<file path="config.mk">
export PLATFORM = asap7
export DESIGN_NAME = adsr_envelope_flat
export DESIGN_NICKNAME = d
export VERILOG_FILES = /design/src/rtl/adsr_if.sv /design/src/rtl/adsr_envelope.sv /design/src/flat_wrapper.sv
export SDC_FILE = /design/constraint.sdc
export NUM_CORES = 1
export LEC_CHECK = 0
export BUFFER_PORTS_ARGS = -buffer_cell BUFx2_ASAP7_75t_R
export CAP_MARGIN = 20
export CORE_MARGIN = 1.5
export CORE_UTILIZATION = 48
export CORNER = TC
export CTS_CLUSTER_SIZE = 10
export DETAILED_ROUTE_END_ITERATION = 10
export PLACE_DENSITY = 0.69
export SYNTH_ARGS = -nofsm -noshare
export SYNTH_HDL_FRONTEND = slang
export SYNTH_SLANG_ARGS = --single-unit
</file>
<file path="constraint.sdc">
# times in ps, capacitances in fF
create_clock -name clk -period 810 [get_ports clk]
set_input_delay 162 -clock clk [delete_from_list [all_inputs] [get_ports clk]]
set_output_delay 162 -clock clk [all_outputs]
set_load 1 [all_outputs]
</file>
<file path="src/rtl/adsr_if.sv">
// Signal bundle between the oscillator/control side and the ADSR amplitude stage.
// Control inputs are level-sampled every clock; there is no valid/ready handshake.
interface adsr_if;
    logic       gate;
    logic [7:0] sample_in;
    logic [7:0] attack_rate;
    logic [7:0] decay_rate;
    logic [7:0] sustain_level;
    logic [7:0] release_rate;
    logic [7:0] sample_out;
    logic [7:0] envelope;
    logic [2:0] env_state;

    modport master (
        output gate,
        output sample_in,
        output attack_rate,
        output decay_rate,
        output sustain_level,
        output release_rate,
        input  sample_out,
        input  envelope,
        input  env_state
    );

    modport slave (
        input  gate,
        input  sample_in,
        input  attack_rate,
        input  decay_rate,
        input  sustain_level,
        input  release_rate,
        output sample_out,
        output envelope,
        output env_state
    );
endinterface

</file>
<file path="src/rtl/adsr_envelope.sv">
// Gated ADSR envelope that scales an 8-bit unsigned oscillator sample about mid-scale 128.
// Optional macro ADSR_HARD_RESTART_EN: a retrigger from RELEASE restarts the attack from 0.
module adsr_envelope #(
    parameter int unsigned TICK_DIV = 256
) (
    input  logic   clk,
    input  logic   reset,
    adsr_if.slave  bus
);

    typedef enum logic [2:0] {
        IDLE    = 3'd0,
        ATTACK  = 3'd1,
        DECAY   = 3'd2,
        SUSTAIN = 3'd3,
        RELEASE = 3'd4
    } state_t;

    localparam logic [15:0] TICK_LAST = 16'(TICK_DIV - 1);

    state_t      state_q, state_d;
    logic [7:0]  env_q, env_d;
    logic [15:0] cnt_q, cnt_d;
    logic [7:0]  out_q, out_d;
    logic        tick;
    logic        clear_cnt;

    logic signed [8:0]  centered;
    logic signed [16:0] product;
    logic signed [16:0] shifted;

    // Envelope arithmetic goes through a 9-bit intermediate so it can never wrap.
    function automatic logic [7:0] sat_add(input logic [7:0] a, input logic [7:0] b);
        logic [8:0] sum;
        sum = {1'b0, a} + {1'b0, b};
        return sum[8] ? 8'hFF : sum[7:0];
    endfunction

    function automatic logic [7:0] sat_sub(input logic [7:0] a, input logic [7:0] b,
                                           input logic [7:0] floor_val);
        logic [8:0] diff;
        logic [7:0] result;
        diff = {1'b0, a} - {1'b0, b};
        if (diff[8] || (diff[7:0] < floor_val)) begin
            result = floor_val;
        end else begin
            result = diff[7:0];
        end
        return result;
    endfunction

    assign tick = (cnt_q == TICK_LAST);

    always_ff @(posedge clk) begin
        if (reset) begin
            state_q <= IDLE;
            env_q   <= 8'd0;
            cnt_q   <= 16'd0;
            out_q   <= 8'd128;
        end else begin
            state_q <= state_d;
            env_q   <= env_d;
            cnt_q   <= cnt_d;
            out_q   <= out_d;
        end
    end

    // Gate decisions are checked before tick updates so a gate edge always wins.
    always_comb begin
        state_d   = state_q;
        env_d     = env_q;
        clear_cnt = 1'b0;
        case (state_q)
            IDLE: begin
                env_d = 8'd0;
                if (bus.gate) begin
                    state_d   = ATTACK;
                    clear_cnt = 1'b1;
                end
            end
            ATTACK: begin
                if (!bus.gate) begin
                    state_d = RELEASE;
                end else if (tick) begin
                    env_d = (bus.attack_rate == 8'd0) ? 8'hFF
                                                      : sat_add(env_q, bus.attack_rate);
                    if (env_d == 8'hFF) state_d = DECAY;
                end
            end
            DECAY: begin
                if (!bus.gate) begin
                    state_d = RELEASE;
                end else if (tick) begin
                    env_d = (bus.decay_rate == 8'd0) ? bus.sustain_level
                          : sat_sub(env_q, bus.decay_rate, bus.sustain_level);
                    if (env_d == bus.sustain_level) state_d = SUSTAIN;
                end
            end
            SUSTAIN: begin
                if (!bus.gate) begin
                    state_d = RELEASE;
                end else begin
                    env_d = bus.sustain_level;
                end
            end
            RELEASE: begin
                if (bus.gate) begin
                    state_d   = ATTACK;
                    clear_cnt = 1'b1;
`ifdef ADSR_HARD_RESTART_EN
                    env_d     = 8'd0;
`else
                    env_d     = env_q;
`endif
                end else if (tick) begin
                    env_d = (bus.release_rate == 8'd0) ? 8'd0
                          : sat_sub(env_q, bus.release_rate, 8'd0);
                    if (env_d == 8'd0) state_d = IDLE;
                end
            end
            default: begin
                state_d = IDLE;
                env_d   = 8'd0;
            end
        endcase
    end

    always_comb begin
        cnt_d = cnt_q + 16'd1;
        if (clear_cnt || tick) cnt_d = 16'd0;
    end

    // Signed multiply about mid-scale; the shifted product stays within -128..126.
    assign centered = $signed({1'b0, bus.sample_in}) - 9'sd128;
    assign product  = 17'(centered) * 17'($signed({1'b0, env_q}));
    assign shifted  = product >>> 8;
    assign out_d    = shifted[7:0] + 8'd128;

    assign bus.sample_out = out_q;
    assign bus.envelope   = env_q;
    assign bus.env_state  = state_q;

endmodule

</file>
<file path="src/flat_wrapper.sv">
// flat-port wrapper written by rule: the top's interface ports become plain ports
module adsr_envelope_flat 
#(
    parameter int unsigned TICK_DIV = 256
)
  (clk, reset, bus_gate, bus_sample_in, bus_attack_rate, bus_decay_rate, bus_sustain_level, bus_release_rate, bus_sample_out, bus_envelope, bus_env_state);
  adsr_if bus_i ();
  input  logic clk;
  input  logic reset;
  input wire logic [$bits(bus_i.gate)-1:0] bus_gate;
  input wire logic [$bits(bus_i.sample_in)-1:0] bus_sample_in;
  input wire logic [$bits(bus_i.attack_rate)-1:0] bus_attack_rate;
  input wire logic [$bits(bus_i.decay_rate)-1:0] bus_decay_rate;
  input wire logic [$bits(bus_i.sustain_level)-1:0] bus_sustain_level;
  input wire logic [$bits(bus_i.release_rate)-1:0] bus_release_rate;
  output wire logic [$bits(bus_i.sample_out)-1:0] bus_sample_out;
  output wire logic [$bits(bus_i.envelope)-1:0] bus_envelope;
  output wire logic [$bits(bus_i.env_state)-1:0] bus_env_state;
  assign bus_i.gate = bus_gate;
  assign bus_i.sample_in = bus_sample_in;
  assign bus_i.attack_rate = bus_attack_rate;
  assign bus_i.decay_rate = bus_decay_rate;
  assign bus_i.sustain_level = bus_sustain_level;
  assign bus_i.release_rate = bus_release_rate;
  assign bus_sample_out = bus_i.sample_out;
  assign bus_envelope = bus_i.envelope;
  assign bus_env_state = bus_i.env_state;
  adsr_envelope #(.TICK_DIV(TICK_DIV)) u_core (.clk(clk), .reset(reset), .bus(bus_i));
endmodule
</file>
<file path="asap7_excerpts/config.mk">
# From asap7/config.mk (excerpt)
# A value set with ?= is a default, which the design's own settings replace.
export DONT_USE_CELLS          = *x1p*_ASAP7* *xp*_ASAP7*
export DONT_USE_CELLS          += SDF* ICG*
export IO_PLACER_H             ?= M4
export IO_PLACER_V             ?= M5
export PLACE_DENSITY ?= 0.60
export MIN_ROUTING_LAYER       ?= M2
export MIN_CLK_ROUTING_LAYER   ?= M4
export MAX_ROUTING_LAYER       ?= M7
</file>
<file path="asap7_excerpts/tech.lef">
# From asap7/lef/asap7_tech_1x_201209.lef (excerpt)
LAYER M1
  TYPE ROUTING ;
  DIRECTION VERTICAL ;
  PITCH 0.036 ;
  WIDTH 0.018 ;
END M1
LAYER M2
  TYPE ROUTING ;
  DIRECTION HORIZONTAL ;
  WIDTH 0.018 ;
  PITCH 0.045 0.036 ;
END M2
LAYER M3
  TYPE ROUTING ;
  DIRECTION VERTICAL ;
  PITCH 0.036 ;
  WIDTH 0.018 ;
END M3
LAYER M4
  TYPE ROUTING ;
  DIRECTION HORIZONTAL ;
  PITCH 0.048 ;
  WIDTH 0.024 ;
END M4
LAYER M5
  TYPE ROUTING ;
  DIRECTION VERTICAL ;
  PITCH 0.048 ;
  WIDTH 0.024 ;
END M5
LAYER M6
  TYPE ROUTING ;
  DIRECTION HORIZONTAL ;
  PITCH 0.064 ;
  WIDTH 0.032 ;
END M6
LAYER M7
  TYPE ROUTING ;
  DIRECTION VERTICAL ;
  PITCH 0.064 ;
  WIDTH 0.032 ;
  TYPE ROUTING ;
  DIRECTION VERTICAL ;
END M7
# From asap7/lef/asap7sc7p5t_28_R_1x_220121a.lef (excerpt)
SITE asap7sc7p5t
  CLASS CORE ;
  SIZE 0.054 BY 0.270 ;
END asap7sc7p5t
</file>
<file path="asap7_excerpts/setRC.tcl">
# From asap7/setRC.tcl (excerpt)
# Resistance in kohm and capacitance in fF, per um of wire. Final timing uses extracted values instead.
set_layer_rc -layer M2 -resistance 4.62311E-02 -capacitance 1.84542E-01
set_layer_rc -layer M3 -resistance 3.63251E-02 -capacitance 1.53955E-01
set_layer_rc -layer M4 -resistance 2.03083E-02 -capacitance 1.89434E-01
set_layer_rc -layer M5 -resistance 1.93005E-02 -capacitance 1.71593E-01
set_layer_rc -layer M6 -resistance 1.18619E-02 -capacitance 1.76146E-01
set_layer_rc -layer M7 -resistance 1.25311E-02 -capacitance 1.47030E-01
set_wire_rc -signal -resistance 3.23151E-02 -capacitance 1.73323E-01
set_wire_rc -clock -resistance 5.13971E-02 -capacitance 1.44549E-01
</file>
<file path="asap7_excerpts/cells.lib">
/* Parts of the Liberty data used for synthesis and timing (excerpt, values as in the source). It
   holds, for a selection of cell families, the type with the most total area after synthesis. It
   also covers part of the worst setup path after layout. Delay tables are given for some arcs of
   that path, cut to the rows and columns near its slews and loads. Where several tables fit an
   arc's edges, the slowest sets its delay; tables that set no delay on this path are left out.
   Further tables are examples, with their first few index points only. Units and nominal
   conditions, the same in each file, are given once. Other cells, attributes and tables are
   omitted. */
/* asap7/lib/NLDM/asap7sc7p5t_AO_RVT_TT_nldm_211120.lib.gz */
library (asap7sc7p5t_AO_RVT_TT_nldm_211120) {
  delay_model : table_lookup;
  capacitive_load_unit (1,ff);
  leakage_power_unit : "1pW";
  time_unit : "1ps";
  voltage_unit : "1V";
  nom_temperature : 25;
  nom_voltage : 0.7;
  operating_conditions (PVT_0P7V_25C) {
    process : 1;
    temperature : 25;
    voltage : 0.7;
  }
  lu_table_template (delay_template_7x7_x1) {
    variable_1 : input_net_transition;
    variable_2 : total_output_net_capacitance;
  }
  cell (AO21x1_ASAP7_75t_R) {
    area : 0.08748;
    pin (Y) {
      direction : output;
      function : "(A1 * A2) + (B)";
      timing () {
        related_pin : "A1";
        timing_sense : positive_unate;
        timing_type : combinational;
        cell_fall (delay_template_7x7_x1) {
          index_1 ("10, 20, 40, 80");
          index_2 ("1.44, 2.88");
          values ( \
            "24.2102, 29.479", \
            "27.4572, 32.7291", \
            "33.0527, 38.3962", \
            "40.6912, 46.1233" \
          );
        }
      }
    }
    pin (A1) {
      direction : input;
      capacitance : 0.556025;
    }
    pin (A2) {
      direction : input;
      capacitance : 0.57002;
    }
    pin (B) {
      direction : input;
      capacitance : 0.570737;
    }
  }
}
/* asap7/lib/NLDM/asap7sc7p5t_INVBUF_RVT_TT_nldm_220122.lib.gz */
library (asap7sc7p5t_INVBUF_RVT_TT_nldm_211120) {
  lu_table_template (delay_template_7x7_x1) {
    variable_1 : input_net_transition;
    variable_2 : total_output_net_capacitance;
  }
  cell (INVx1_ASAP7_75t_R) {
    area : 0.04374;
    pin (Y) {
      direction : output;
      function : "!A";
      timing () {
        related_pin : "A";
        timing_sense : negative_unate;
        timing_type : combinational;
        cell_fall (delay_template_7x7_x1) {
          index_1 ("10, 20, 40");
          index_2 ("1.44, 2.88, 5.76");
          values ( \
            "10.1596, 14.8368, 24.1492", \
            "13.3743, 18.4017, 27.697", \
            "17.8226, 24.5832, 35.049" \
          );
        }
      }
    }
    pin (A) {
      direction : input;
      capacitance : 0.619928;
    }
  }
}
/* asap7/lib/NLDM/asap7sc7p5t_SEQ_RVT_TT_nldm_220123.lib */
library (asap7sc7p5t_SEQ_RVT_TT_nldm_220123) {
  power_lut_template (passive_power_template_7x1) {
    variable_1 : input_transition_time;
  }
  cell (DFFHQNx1_ASAP7_75t_R) {
    area : 0.2916;
    leakage_power () {
      value : 229.737;
    }
    pin (QN) {
      direction : output;
      function : "IQN";
    }
    pin (CLK) {
      direction : input;
      capacitance : 0.474736;
      internal_power () {
        when : "(!D * !QN)";
        fall_power (passive_power_template_7x1) {
          index_1 ("5, 10, 20");
          values ( \
            "0.573837, 0.570405, 0.564506" \
          );
        }
      }
    }
    pin (D) {
      direction : input;
      capacitance : 0.558822;
    }
    ff (IQN,IQNN) {
      clocked_on : "CLK";
      next_state : "!D";
    }
  }
}
/* asap7/lib/NLDM/asap7sc7p5t_SIMPLE_RVT_TT_nldm_211120.lib.gz */
library (asap7sc7p5t_SIMPLE_RVT_TT_nldm_211120) {
  lu_table_template (delay_template_7x7_x1) {
    variable_1 : input_net_transition;
    variable_2 : total_output_net_capacitance;
  }
  cell (AND2x2_ASAP7_75t_R) {
    area : 0.08748;
    leakage_power () {
      value : 149.786;
    }
    pin (Y) {
      direction : output;
      function : "(A * B)";
      timing () {
        related_pin : "A";
        timing_sense : positive_unate;
        timing_type : combinational;
        cell_fall (delay_template_7x7_x1) {
          index_1 ("5, 10");
          index_2 ("1.44, 2.88, 5.76");
          values ( \
            "19.9919, 23.1239, 28.4419", \
            "21.725, 24.9537, 30.1952" \
          );
        }
      }
    }
    pin (A) {
      direction : input;
      capacitance : 0.483326;
    }
    pin (B) {
      direction : input;
      capacitance : 0.526322;
    }
  }
  cell (FAx1_ASAP7_75t_R) {
    area : 0.20412;
    leakage_power () {
      value : 212.189;
    }
    pin (CON) {
      direction : output;
      function : "(!A * !B) + (!A * !CI) + (!B * !CI)";
      timing () {
        related_pin : "B";
        timing_sense : negative_unate;
        timing_type : combinational;
        when : "(!A * CI)";
        cell_rise (delay_template_7x7_x1) {
          index_1 ("10, 20, 40");
          index_2 ("2.88, 5.76");
          values ( \
            "39.2851, 61.7625", \
            "42.4856, 65.0766", \
            "48.8179, 71.462" \
          );
        }
      }
    }
    pin (SN) {
      direction : output;
      function : "(A * B * !CI) + (A * !B * CI) + (!A * B * CI) + (!A * !B * !CI)";
    }
    pin (A) {
      direction : input;
      capacitance : 1.82696;
    }
    pin (B) {
      direction : input;
      capacitance : 1.99671;
    }
    pin (CI) {
      direction : input;
      capacitance : 1.49446;
    }
  }
  cell (XNOR2x2_ASAP7_75t_R) {
    area : 0.16038;
    leakage_power () {
      value : 236.537;
    }
    pin (Y) {
      direction : output;
      function : "(A * B) + (!A * !B)";
      timing () {
        related_pin : "A";
        timing_sense : positive_unate;
        timing_type : combinational;
        when : "B";
        cell_fall (delay_template_7x7_x1) {
          index_1 ("40, 80");
          index_2 ("1.44, 2.88, 5.76");
          values ( \
            "35.5789, 39.1884, 45.1521", \
            "43.2551, 47.0926, 53.1967" \
          );
        }
      }
    }
    pin (A) {
      direction : input;
      capacitance : 0.972655;
    }
    pin (B) {
      direction : input;
      capacitance : 0.940348;
    }
  }
}
</file>
-- Cells and area after synthesis, for the excerpt's cell types
- cells by type (cell ; count ; total area (µm²)):
    DFFHQNx1 ; 35 ; 10.206
    FAx1 ; 44 ; 8.981
    XNOR2x2 ; 54 ; 8.661
    AND2x2 ; 71 ; 6.211
    INVx1 ; 93 ; 4.068
    AO21x1 ; 19 ; 1.662
    types not in the excerpt (39) ; 414 ; 44.921
    all cells ; 730 ; 84.710

-- Slew, load and delay along the final worst setup path
Extracted parasitics: loads include the wires, and delays are computed at the effective capacitance, not at the whole load.
- path type: input port to flip-flop
- arrival at the input port: 162.0 ps
- arcs (cell ; arc ; edges ; wire delay to the input (ps) ; slew at the input (ps) ; output load (fF) ; cell delay (ps)):
    BUFx2 ; A->Y ; rise->rise ; 0.0 ; 0.1 ; 9.86 ; 31.8
    AND2x2 ; B->Y ; rise->rise ; 2.7 ; 50.5 ; 1.53 ; 31.2
    FAx1 ; CI->SN ; rise->fall ; 0.1 ; 13.2 ; 2.08 ; 64.4
    XOR2x2 ; A->Y ; fall->rise ; 0.2 ; 65.3 ; 2.06 ; 48.5
    FAx1 ; B->CON ; rise->fall ; 0.1 ; 16.3 ; 0.68 ; 19.0
    FAx1 ; CON->SN ; fall->rise ; 0.0 ; 23.5 ; 0.68 ; 17.1
    INVx1 ; A->Y ; rise->fall ; 0.1 ; 34.0 ; 2.05 ; 19.0
    FAx1 ; B->CON ; fall->rise ; 0.1 ; 22.2 ; 4.65 ; 56.9
    FAx1 ; CON->SN ; rise->fall ; 0.0 ; 100.0 ; 2.30 ; 39.7
    XNOR2x2 ; A->Y ; fall->fall ; 0.2 ; 71.8 ; 0.73 ; 39.8
    AO21x1 ; B->Y ; fall->fall ; 0.1 ; 10.7 ; 2.01 ; 27.3
    OR3x1 ; A->Y ; fall->fall ; 0.1 ; 19.3 ; 0.99 ; 30.7
    AO31x2 ; B->Y ; fall->fall ; 0.1 ; 13.7 ; 1.07 ; 21.6
    AO31x2 ; B->Y ; fall->fall ; 0.1 ; 8.0 ; 1.08 ; 19.8
    AND2x2 ; A->Y ; fall->fall ; 0.1 ; 8.0 ; 2.35 ; 23.0
    AO211x2 ; A1->Y ; fall->fall ; 0.1 ; 13.2 ; 4.23 ; 31.6
    AO21x1 ; A1->Y ; fall->fall ; 0.3 ; 22.0 ; 1.90 ; 29.7
    XNOR2x2 ; B->Y ; fall->rise ; 0.1 ; 18.1 ; 0.54 ; 30.1
    AND2x2 ; B->Y ; rise->rise ; 0.0 ; 8.7 ; 0.76 ; 18.9
- arrival: 766.8 ps
- required time: 854.7 ps
- setup slack: 87.9 ps

==> reports/results.ini <==
[clock_tree]
cts_tree = built
clkTransAtPathRegs_ps = 25
cts.sinks = 35
clock_latency_ps = 57
holdBufCountCts = 0
cts_buffer_depth = 2
cts_root_buffer = BUFx4
ctsResizeCount = 0
cts_setup_buffers = 0
cts_made_buffers = 5
h-tree-depth = 2

[routing]
routed_wl_um = 1750
vias_per_cell = 7.23
wl_per_cell_um = 2.01
drc_errors = 0
drt-pass1-iter-count = 4
drtIter0Drc = 133
num_vias = 6298
antenna_left = 0

[power_and_ir_drop]
powerDensity_nw_per_um2 = 11700
p_leak_nw = 78.8
ir_drop_mv = 3.74

[floorplanning]
rows = 48
die_w_um = 16.3
dieArea_um2 = 265
coreArea_um2 = 171
fp.dieH_um = 16.3
start_util_pct = 49.4
pin_count = 62

[placed_design]
place_congestion = 0.583
dpl.hpwl_um = 1460
placement.io_buffers = 61

[sta]
fmax_mhz = 1380
layout_min_cycle_time_ps = 722
worst_pin_slew_ps = 135
hold_viol_final = 0
slew_violations = 0
clock_skew_ps = 2.93
setup_viol = 0
finalSetupTns_ps = 0
rsz0062_at_grt = false
finalCritPeriodShare_pct = 89.1
relSlewSlack_pct = 57.7

[finish]
nFillCells = 903
drive_above_1_share_pct = 45.2
nets = 861
final_core_util_pct = 52.9
syn2layout_area_growth_pct = 7.16
num_antenna_cells = 0

[logic_synthesis]
ys_seq_area_share_pct = 12.0
synth_top_area_share_pct = 12.0
ys_ff_latch = 35
yosysMostFrequentCell = INVx1
ys.flop_type = DFFHQNx1
ys_top_cells_by_area = DFFHQNx1, FAx1, XNOR2x2
ys_top_cells_by_count = INVx1, AND2x2, XNOR2x2
synth.largest_area_cell = DFFHQNx1
async_flop_share_pct = 0
netlist_area_um2 = 84.7
ys_warn_count = 1
synth_cells = 730
syn_nets = 817
ys_types = 45
avgSynthCellArea_um2 = 0.116

[min_path]
min_path_type = reg2reg

[global_route]
grtUsageTotal_pct = 8.01
grt-ovfl-total = 0
grt_max_degree = 21
grt_pass1_wl_um = 2830
grt_pass1_vias = 5930

[run]
max-cap-violations = 0

[outcome]
outcome = completed

[critical_path]
cp_data_arrival_time_ps = 767
cp-end-kind = register
critical_path_class = in2reg
r2r_slack_ps = 110
required_ps = 855
crit_path_start_kind = input port
path_max_fanout = 12

registers in the layout (all words and copies together) (netlist names):
name and cells:
u_core.bus.sample_out 8, u_core.cnt_q 16, u_core.bus.env_state 3, u_core.bus.envelope 8
through the flow:
step                      cells  power (mW)  instance area (um^2)  setup slack, ps  hold WS [ps]
after CTS                   871        1.06                  90.8             86.7          66.4
after floorplan             730       0.942                  84.7             49.8          63.5
after detailed placement    863        1.02                  89.9             22.0          66.3
after global routing        871        1.10                  90.8             63.4          68.2
after global placement      863        1.01                  89.9             31.1          65.0
final                       871        1.06                  90.8             87.9          66.1
cell families (layout without fill, tap and decap cells):
kind of cell    Yosys count  after routing  share of synthesized area, %
fa+ha+maj                70             70                          14.6
flops                    35             35                          12.0
simple gates            286            286                          31.0
xor+xnor                 75             75                          14.3
compound gates          128            128                          18.8
buf+inv                 136            181                          9.19
path summary, 6_finish.rpt:
| path | start | to | cells after the start |
|---|---|---|---|
| setup reg to reg | u_core.bus.envelope[1]$_SDFFE_PP0P_ | u_core.bus.sample_out[6]$_SDFF_PP0_ | 19 |
| hold reg to reg | u_core.cnt_q[4]$_SDFF_PP0_ | u_core.cnt_q[4]$_SDFF_PP0_ | 2 |
| setup / recovery | bus_sample_in[3] | u_core.bus.sample_out[6]$_SDFF_PP0_ | 17 |
| hold / removal | u_core.cnt_q[4]$_SDFF_PP0_ | u_core.cnt_q[4]$_SDFF_PP0_ | 2 |
placed cells by master, fill, tap and decap left out, types with 4 or more instances in the layout:
| master | count |
|---|---|
| INVx1 | 93 |
| AND2x2 | 71 |
| BUFx2 | 61 |
| XNOR2x2 | 54 |
| FAx1 | 44 |
| NAND2x1 | 43 |
| AND3x1 | 40 |
| DFFHQNx1 | 35 |
| NOR2x1 | 32 |
| OR3x1 | 29 |
| OR2x2 | 28 |
| MAJx2 | 26 |
| OA21x2 | 26 |
| OA211x2 | 23 |
| AO21x1 | 19 |
| OR4x1 | 17 |
| XOR2x2 | 16 |
| BUFx3 | 15 |
| AND4x1 | 9 |
| AO221x1 | 9 |
| AOI21x1 | 8 |
| AO22x1 | 6 |
| OA22x2 | 6 |
| OAI21x1 | 6 |
| NOR3x1 | 6 |
| XNOR2x1 | 5 |
| OR5x1 | 5 |
| AOI22x1 | 5 |
| AOI211x1 | 5 |
| BUFx4 | 5 |
| AO31x2 | 4 |
per-layer routing:
metal	part of all wire (%)	vias to the layer above	GRT usage (%)	wire (um)
M5	2.2	0	1.35	38
M7	0	-	0	0
M1	-	2431	-	-
M4	9.6	34	2.02	168
M6	0	0	0	0
M2	39	3527	18.7	677
M3	50	306	16.4	869
area by class of cell:
type                            instances  area (um^2)  share of cell area, %
Multi-Input combinational cell        559         66.7                   73.5
Sequential cell                        35         10.2                   11.2
Timing Repair Buffer                   77         5.90                   6.50
Inverter                               96         4.26                   4.69
Tap cell                               96         2.80                   3.08
Clock buffer                            6        0.714                  0.787
Clock inverter                          2        0.175                  0.193
critical path: stages:
cell	delay, ps
BUFx2	32
AND2x2	31
FAx1	64
XOR2x2	49
FAx1	36
INVx1	19
FAx1	97
XNOR2x2	40
AO21x1	27
OR3x1	31
AO31x2	22
AO31x2	20
AND2x2	23
AO211x2	32
AO21x1	30
XNOR2x2	30
AND2x2	19
report_power, final:
group | switching, mW | total [mW] | internal (mW)
sequential | 0.00852 | 0.0872 | 0.0787
combinational | 0.461 | 0.932 | 0.471
clock | 0.0206 | 0.0382 | 0.0176
No activity file was read; power rests on OpenSTA's default activity.
